==> config.mk <==
export PLATFORM = asap7
export DESIGN_NAME = spi_msg_sender
export DESIGN_NICKNAME = d
export VERILOG_FILES = /design/src/rtl/spi_link_pkg.sv /design/src/rtl/spi_sender_fifo.sv /design/src/rtl/spi_msg_sender.sv
export SDC_FILE = /design/constraint.sdc
export NUM_CORES = 2
export LEC_CHECK = 0
export BUFFER_PORTS_ARGS = -buffer_cell BUFx3_ASAP7_75t_R
export CORE_MARGIN = 0.75
export CORE_UTILIZATION = 50
export CORNER = TC
export CTS_BUF_LIST = BUFx16f_ASAP7_75t_R
export CTS_CLUSTER_SIZE = 20
export DETAILED_ROUTE_END_ITERATION = 8
export PLACE_DENSITY = 0.72
export SLEW_MARGIN = 20
export SYNTH_ARGS = -nofsm -noshare
export SYNTH_HDL_FRONTEND = slang
export SYNTH_SLANG_ARGS = --single-unit
export TNS_END_PERCENT = 50
==> constraint.sdc <==
# times in ps, capacitances in fF
create_clock -name CLK -period 460 [get_ports CLK]
set_clock_uncertainty 5 [all_clocks]
set_input_delay 23 -clock CLK [delete_from_list [all_inputs] [get_ports CLK]]
set_output_delay 23 -clock CLK [all_outputs]
set_load 0.5 [all_outputs]
==> src/rtl/spi_link_pkg.sv <==
// Shared definitions for the 4-wire serial link (CLK/DATA/LOAD/STOP), used by both transmit and receive sides.
// Optional feature: SPI_SENDER_PARITY_EN adds an odd-parity bit after bit0 of every word.
package spi_link_pkg;

  localparam int WORD_W    = 16;
  // Wide enough to index a word plus its optional parity bit.
  localparam int BIT_CNT_W = $clog2(WORD_W + 1);

  typedef enum logic [2:0] {
    IDLE  = 3'd0,
    FETCH = 3'd1,
    WAIT  = 3'd2,
    SHIFT = 3'd3,
    GAP   = 3'd4,
    STOP  = 3'd5
  } link_state_e;

`ifdef SPI_SENDER_PARITY_EN
  function automatic logic odd_parity(input logic [WORD_W-1:0] word);
    return ~(^word);
  endfunction
`endif

endpackage

==> src/rtl/spi_sender_fifo.sv <==
// Show-ahead synchronous word FIFO, depth 2**AW, with registered full/empty flags.
// Pointers carry one extra wrap bit; full/empty are decided on that MSB.
module spi_sender_fifo #(
  parameter int AW = 8,
  parameter int DW = 16
) (
  input  logic          clk,
  input  logic          rst,
  input  logic          wr_en,
  input  logic [DW-1:0] wr_data,
  input  logic          rd_en,
  output logic [DW-1:0] rd_data,
  output logic          full,
  output logic          empty
);

  localparam int DEPTH = 1 << AW;

  logic [DW-1:0] mem_r [DEPTH];
  logic [AW:0]   wr_ptr_r, rd_ptr_r;
  logic [AW:0]   wr_ptr_nx_s, rd_ptr_nx_s;
  logic          push_s, pop_s;
  logic          full_r, empty_r;

  // Qualify requests against the current flags and form next pointers.
  always_comb begin
    push_s      = wr_en && !full_r;
    pop_s       = rd_en && !empty_r;
    wr_ptr_nx_s = wr_ptr_r + {{AW{1'b0}}, push_s};
    rd_ptr_nx_s = rd_ptr_r + {{AW{1'b0}}, pop_s};
  end

  // Pointer and flag registers; flags are computed from next pointers so they stay registered.
  always_ff @(posedge clk) begin
    if (rst) begin
      wr_ptr_r <= {(AW+1){1'b0}};
      rd_ptr_r <= {(AW+1){1'b0}};
      full_r   <= 1'b0;
      empty_r  <= 1'b1;
    end else begin
      wr_ptr_r <= wr_ptr_nx_s;
      rd_ptr_r <= rd_ptr_nx_s;
      full_r   <= (wr_ptr_nx_s[AW] != rd_ptr_nx_s[AW]) &&
                  (wr_ptr_nx_s[AW-1:0] == rd_ptr_nx_s[AW-1:0]);
      empty_r  <= (wr_ptr_nx_s == rd_ptr_nx_s);
    end
  end

  // Storage write; contents are not reset, only the pointers.
  always_ff @(posedge clk) begin
    if (push_s) begin
      mem_r[wr_ptr_r[AW-1:0]] <= wr_data;
    end
  end

  assign rd_data = mem_r[rd_ptr_r[AW-1:0]];
  assign full    = full_r;
  assign empty   = empty_r;

endmodule

==> src/rtl/spi_msg_sender.sv <==
// Buffers words and serializes one MSG_LEN-word message per START onto TX_CLK/TX_DATA/TX_LOAD/TX_STOP.
// Optional feature: SPI_SENDER_PARITY_EN appends an odd-parity bit to each word.
module spi_msg_sender
  import spi_link_pkg::*;
#(
  parameter int CLK_DIV = 4,
  parameter int FIFO_AW = 8,
  parameter int WORD_W  = spi_link_pkg::WORD_W
) (
  input  logic              CLK,
  input  logic              RST,
  input  logic [WORD_W-1:0] DATA,
  input  logic              ENA,
  input  logic [7:0]        MSG_LEN,
  input  logic              START,
  output logic              FULL,
  output logic              OVERFLOW,
  output logic              BUSY,
  output logic              TX_CLK,
  output logic              TX_DATA,
  output logic              TX_LOAD,
  output logic              TX_STOP
);

`ifdef SPI_SENDER_PARITY_EN
  localparam int FRAME_BITS = WORD_W + 1;
`else
  localparam int FRAME_BITS = WORD_W;
`endif
  localparam int TMR_W = $clog2(2 * CLK_DIV);

  localparam logic [TMR_W-1:0]     TMR_ZERO    = {TMR_W{1'b0}};
  localparam logic [TMR_W-1:0]     TMR_ONE     = TMR_W'(1);
  localparam logic [TMR_W-1:0]     HALF        = TMR_W'(CLK_DIV);
  localparam logic [TMR_W-1:0]     PERIOD_LAST = TMR_W'(2 * CLK_DIV - 1);
  localparam logic [TMR_W-1:0]     GAP_SHORT   = TMR_W'(2 * CLK_DIV - 2);
  localparam logic [BIT_CNT_W-1:0] BIT_ZERO    = {BIT_CNT_W{1'b0}};
  localparam logic [BIT_CNT_W-1:0] BIT_ONE     = BIT_CNT_W'(1);
  localparam logic [BIT_CNT_W-1:0] BIT_LAST    = BIT_CNT_W'(FRAME_BITS - 1);

  link_state_e               state_r, state_nx_s;
  logic [TMR_W-1:0]          tmr_r, tmr_nx_s, gap_last_s;
  logic [BIT_CNT_W-1:0]      bit_r, bit_nx_s;
  logic [FRAME_BITS-1:0]     sh_r, sh_nx_s, frame_s;
  logic [7:0]                words_r, words_nx_s;
  logic                      pop_s;
  logic                      fifo_full_s, fifo_empty_s;
  logic [WORD_W-1:0]         fifo_data_s;
  logic                      tx_clk_r, tx_data_r, tx_load_r, tx_stop_r, busy_r, overflow_r;
  logic                      tx_clk_nx_s, tx_data_nx_s, tx_load_nx_s, tx_stop_nx_s, busy_nx_s;

  spi_sender_fifo #(
    .AW (FIFO_AW),
    .DW (WORD_W)
  ) u_fifo (
    .clk     (CLK),
    .rst     (RST),
    .wr_en   (ENA),
    .wr_data (DATA),
    .rd_en   (pop_s),
    .rd_data (fifo_data_s),
    .full    (fifo_full_s),
    .empty   (fifo_empty_s)
  );

`ifdef SPI_SENDER_PARITY_EN
  assign frame_s = {fifo_data_s, odd_parity(fifo_data_s)};
`else
  assign frame_s = fifo_data_s;
`endif

  // Next-state logic; outputs are derived from the next state so they can be registered.
  always_comb begin
    state_nx_s = state_r;
    tmr_nx_s   = tmr_r;
    bit_nx_s   = bit_r;
    sh_nx_s    = sh_r;
    words_nx_s = words_r;
    pop_s      = 1'b0;
    // Mid-message the gap is one cycle short, so GAP plus FETCH keeps the LOAD-low time at 2*CLK_DIV.
    if (words_r == 8'd0) begin
      gap_last_s = PERIOD_LAST;
    end else begin
      gap_last_s = GAP_SHORT;
    end

    case (state_r)
      IDLE: begin
        if (START && (MSG_LEN != 8'd0)) begin
          state_nx_s = FETCH;
          words_nx_s = MSG_LEN;
        end else begin
          state_nx_s = IDLE;
        end
      end
      FETCH, WAIT: begin
        if (!fifo_empty_s) begin
          pop_s      = 1'b1;
          sh_nx_s    = frame_s;
          tmr_nx_s   = TMR_ZERO;
          bit_nx_s   = BIT_ZERO;
          state_nx_s = SHIFT;
        end else begin
          state_nx_s = WAIT;
        end
      end
      SHIFT: begin
        if (tmr_r == PERIOD_LAST) begin
          tmr_nx_s = TMR_ZERO;
          if (bit_r == BIT_LAST) begin
            state_nx_s = GAP;
            words_nx_s = words_r - 8'd1;
          end else begin
            bit_nx_s = bit_r + BIT_ONE;
            sh_nx_s  = {sh_r[FRAME_BITS-2:0], 1'b0};
          end
        end else begin
          tmr_nx_s = tmr_r + TMR_ONE;
        end
      end
      GAP: begin
        if (tmr_r == gap_last_s) begin
          tmr_nx_s = TMR_ZERO;
          if (words_r == 8'd0) begin
            state_nx_s = STOP;
          end else begin
            state_nx_s = FETCH;
          end
        end else begin
          tmr_nx_s = tmr_r + TMR_ONE;
        end
      end
      STOP: begin
        if (tmr_r == PERIOD_LAST) begin
          tmr_nx_s   = TMR_ZERO;
          state_nx_s = IDLE;
        end else begin
          tmr_nx_s = tmr_r + TMR_ONE;
        end
      end
      default: begin
        state_nx_s = IDLE;
      end
    endcase

    tx_load_nx_s = (state_nx_s == SHIFT);
    tx_clk_nx_s  = tx_load_nx_s && (tmr_nx_s >= HALF);
    tx_data_nx_s = tx_load_nx_s && sh_nx_s[FRAME_BITS-1];
    tx_stop_nx_s = (state_nx_s == STOP);
    busy_nx_s    = (state_nx_s != IDLE);
  end

  // State, counters, shift register and registered link outputs.
  always_ff @(posedge CLK) begin
    if (RST) begin
      state_r    <= IDLE;
      tmr_r      <= TMR_ZERO;
      bit_r      <= BIT_ZERO;
      sh_r       <= {FRAME_BITS{1'b0}};
      words_r    <= 8'd0;
      tx_clk_r   <= 1'b0;
      tx_data_r  <= 1'b0;
      tx_load_r  <= 1'b0;
      tx_stop_r  <= 1'b0;
      busy_r     <= 1'b0;
      overflow_r <= 1'b0;
    end else begin
      state_r    <= state_nx_s;
      tmr_r      <= tmr_nx_s;
      bit_r      <= bit_nx_s;
      sh_r       <= sh_nx_s;
      words_r    <= words_nx_s;
      tx_clk_r   <= tx_clk_nx_s;
      tx_data_r  <= tx_data_nx_s;
      tx_load_r  <= tx_load_nx_s;
      tx_stop_r  <= tx_stop_nx_s;
      busy_r     <= busy_nx_s;
      overflow_r <= overflow_r || (ENA && fifo_full_s);
    end
  end

  assign FULL     = fifo_full_s;
  assign OVERFLOW = overflow_r;
  assign BUSY     = busy_r;
  assign TX_CLK   = tx_clk_r;
  assign TX_DATA  = tx_data_r;
  assign TX_LOAD  = tx_load_r;
  assign TX_STOP  = tx_stop_r;

endmodule

==> flow_metrics.py <==
metrics = {
    "routing": {
        "wl_mm": 73.0,
        "firstDrtPassIters": 7,
        "routed_via_density": 8.90,
        "drcViolationCount": 0,
        "num_vias": 191611,
        "drtIter0Drc": 4901,
        "drtAntennaViolNets": 0,
        "wire_per_inst_um": 3.39,
    },
    "sta": {
        "finalCritPeriodShare": 1.12,
        "max_slew.worst_pin.slew_ps": 258,
        "fin_crit_ps": 516,
        "grt_setup_unrepaired": "yes",
        "setup_violations": 19,
        "max_slew_margin": 0.195,
        "setup_slack_ps": -56.4,
        "slew_violations": 0,
        "tns_ps": -808,
        "max_freq_mhz": 1940,
        "hold_viol_final": 0,
    },
    "status": {
        "status": "finished, violations left",
        "violations": "setup timing",
    },
    "pwr": {
        "p_sw_frac": 0.253,
        "p_comb_frac": 0.122,
        "p_per_area_nw_per_um2": 7210,
        "seqPwrFrac": 0.529,
        "power_mw": 20.7,
        "clockPowerShare": 0.350,
        "switchingPower_mw": 5.26,
        "p_int_mw": 15.5,
        "power.leakage_nw": 3040,
        "irDropWorstVdd_mv": 5.61,
    },
    "yosys": {
        "syn_nets": 21253,
        "synth_top_area_frac": 0.437,
        "synthCells": 21225,
        "netlist_area_sq_um": 2770,
        "synth.ff_latch_count": 4157,
        "synth-async-reset-ratio": 0,
        "synth-seq-area-share": 0.437,
        "synth-main-ff-cell": "DFFHQNx1",
        "avgSynthCellArea_sq_um": 0.131,
        "yosys.area.top_type": "DFFHQNx1",
        "synth_area_leaders": "DFFHQNx1 (44%), AO21x1 (17%), NOR2x1 (13%)",
        "yosysWarnings": 1,
        "synth_cell_type_count": 40,
    },
    "floorplanning": {
        "start_util": 0.502,
        "die_h_um": 76.0,
        "core-area_sq_um": 5530,
        "io_pins": 35,
        "die_x_um": 76.0,
        "die_area_sq_um": 5770,
        "num_rows": 275,
    },
    "setup_path": {
        "required_ps": 575,
        "cp-end-kind": "flop",
        "critPathMaxFanout": 31,
        "r2r-start": "u_fifo.rd_ptr_r[1]",
        "worstPathArrival_ps": 631,
        "worst_setup_path_start_kind": "flop",
        "worstSetupStartpoint": "u_fifo.rd_ptr_r[1]",
        "criticalPathCategory": "reg2reg",
        "max_stage_delay_ps": 78,
        "cpMaxStageDelayCell": "DFFHQNx3",
        "crit_chain": "BUFx3, BUFx3, AND2x2, BUFx10, OA211x2, OR4x1, OA211x2, AOI211x1, OR4x1, NAND3x1",
    },
    "final_layout": {
        "antennaDiodeCount": 0,
        "area_growth_pct": 3.76,
        "final_layout_size_suffix_gt1_frac": 0.216,
        "nFillCells": 26420,
        "mostFrequentLayoutCell": "AO21x1",
        "regArea_sq_um": 1210,
        "post-route-cell-area_sq_um": 2880,
        "nNetsFinal": 20664,
        "multi_input_area_sq_um": 1390,
        "final_core_util": 0.521,
        "layout_common_cells": "AO21x1 (5314), DFFHQNx1 (4152), NOR2x1 (4135)",
    },
    "clocking": {
        "cts_tree": "built",
        "clock_latency_ps": 136,
        "ctsHtreeMaxLevel": 4,
        "cts_buffers": 231,
        "cts_buffer_depth": 4,
        "clock-sinks": 4157,
        "cts-root-buf": "BUFx16f",
        "clkSlewWorstSetupHoldPaths_ps": 20,
    },
    "worst_hold_path": {
        "holdCritStartpoint": "DATA[2]",
        "hold_path.class": "in2reg",
    },
    "global_routing": {
        "grt_use_total": 0.145,
        "grt_pass1_vias": 160611,
        "grt-ovfl-total": 0,
        "grt_max_degree": 85,
        "grt_pass1_wl_mm": 103,
    },
    "placement": {
        "gp_congestion": 0.617,
        "port_buffers": 34,
        "place_area_sq_um": 2770,
        "hpwl_mm": 46.2,
        "post-place-ws_ps": -32.7,
    },
    "run": {
        "cap_violations": 0,
    },
}
path summary, 6_finish.rpt:
| path | endpoint | slack (ps) | cells past startpoint |
|---|---|---|---|
| worst max-delay path | sh_r[10] | -56 | 10 |
| worst min-delay path | u_fifo.mem_r[46][2] | 17 | 6 |
| worst max register to register | sh_r[10] | -56 | 10 |
| worst min register to register | sh_r[8] | 60 | 3 |
worst max-delay path: cells and delay by family, from the launching register on:
| family | cells | cell delay [ps] |
|---|---|---|
| compound gates | 3 | 152 |
| buf+inv | 3 | 90 |
| flops | 1 | 78 |
| simple gates | 4 | 140 |
sequential cells by signal, indices dropped and copies added (netlist names):
name / flops
u_fifo.mem_r: 4096
sh_r: 16
u_fifo.rd_ptr_r: 9
u_fifo.wr_ptr_r: 9
words_r: 8
bit_r: 5
state_r: 3
tmr_r: 3
BUSY: 1
OVERFLOW: 1
TX_CLK: 1
TX_DATA: 1
TX_LOAD: 1
TX_STOP: 1
u_fifo.empty: 1
u_fifo.full: 1
per-stage QoR:
stage | std cells | hold slack, ps
global route | 21522 | 5.37
CTS | 21490 | 0.244
global placement | 21014 | 61.0
floorplan | 21225 | 16.6
detailed placement | 21014 | 61.6
finish | 21522 | 16.7
cells in the mapped netlist, types with 2 or more instances:
cell type	count
OR5x1	8
DFFHQNx1	4157
INVx1	365
AOI21x1	74
BUFx4f	6
AND5x1	3
AO21x1	5316
OR2x2	670
OAI21x1	406
AND2x2	1068
AO22x1	4
OA21x2	146
XOR2x2	5
OA31x2	2
OA221x2	37
AO33x2	87
XNOR2x2	14
NAND3x1	18
XNOR2x1	2
OR3x1	30
BUFx2	2047
AO221x1	158
AOI221x1	8
AOI211x1	435
OA33x2	94
OR4x1	89
AO32x1	38
NOR2x1	4135
AND3x1	153
OA211x2	768
BUFx6f	3
BUFx3	74
OAI22x1	40
AND4x1	27
NAND2x1	730
OA22x2	4
power by group through the flow:
stage | Combinational (mW) | Sequential (mW) | Clock, mW
2_1_floorplan | 1.85 | 11.3 | 0
3_3_place_gp | 2.33 | 11.3 | 0
3_5_place_dp | 2.33 | 11.3 | 0
4_1_cts | 2.47 | 11.0 | 7.24
5_1_grt | 2.60 | 11.0 | 7.52
6_report | 2.52 | 11.0 | 7.25
logic make-up (layout without fill, tap and decap cells):
kind of cell,after synthesis,count (layout),share of synthesized area
simple gates,6932,6932,0.220
xor+xnor,21,21,0.00123
buf+inv,2498,1968,0.0625
compound gates,7617,7617,0.279
flops,4157,4157,0.437
cell type report:
type	count	share of cell area
Clock buffer	233	0.0260
Timing Repair Buffer	1309	0.0542
Sequential cell	4157	0.422
Inverter	366	0.00576
Clock inverter	59	0.00190
Tap cell	827	0.00838
Multi-Input combinational cell	14570	0.482
Timing Repair inverter	1	0.0000659
layer usage:
| metal | track usage | wire length (um) |
|---|---|---|
| M3 | 0.291 | 34400 |
| M7 | 0 | 0 |
| M2 | 0.348 | 25900 |
| M6 | 0 | 27 |
| M4 | 0.0484 | 11100 |
| M5 | 0.0187 | 1490 |
timing repair:
item                                     CTS  global route
gates cloned                              10             6
setup buffers                             29             8
hold buffers                             145             5
endpoints found under the setup margin    32            19
pin swaps                                 24            20
hold endpoints to repair                2469            27
Power figures use the tool's default switching activity.
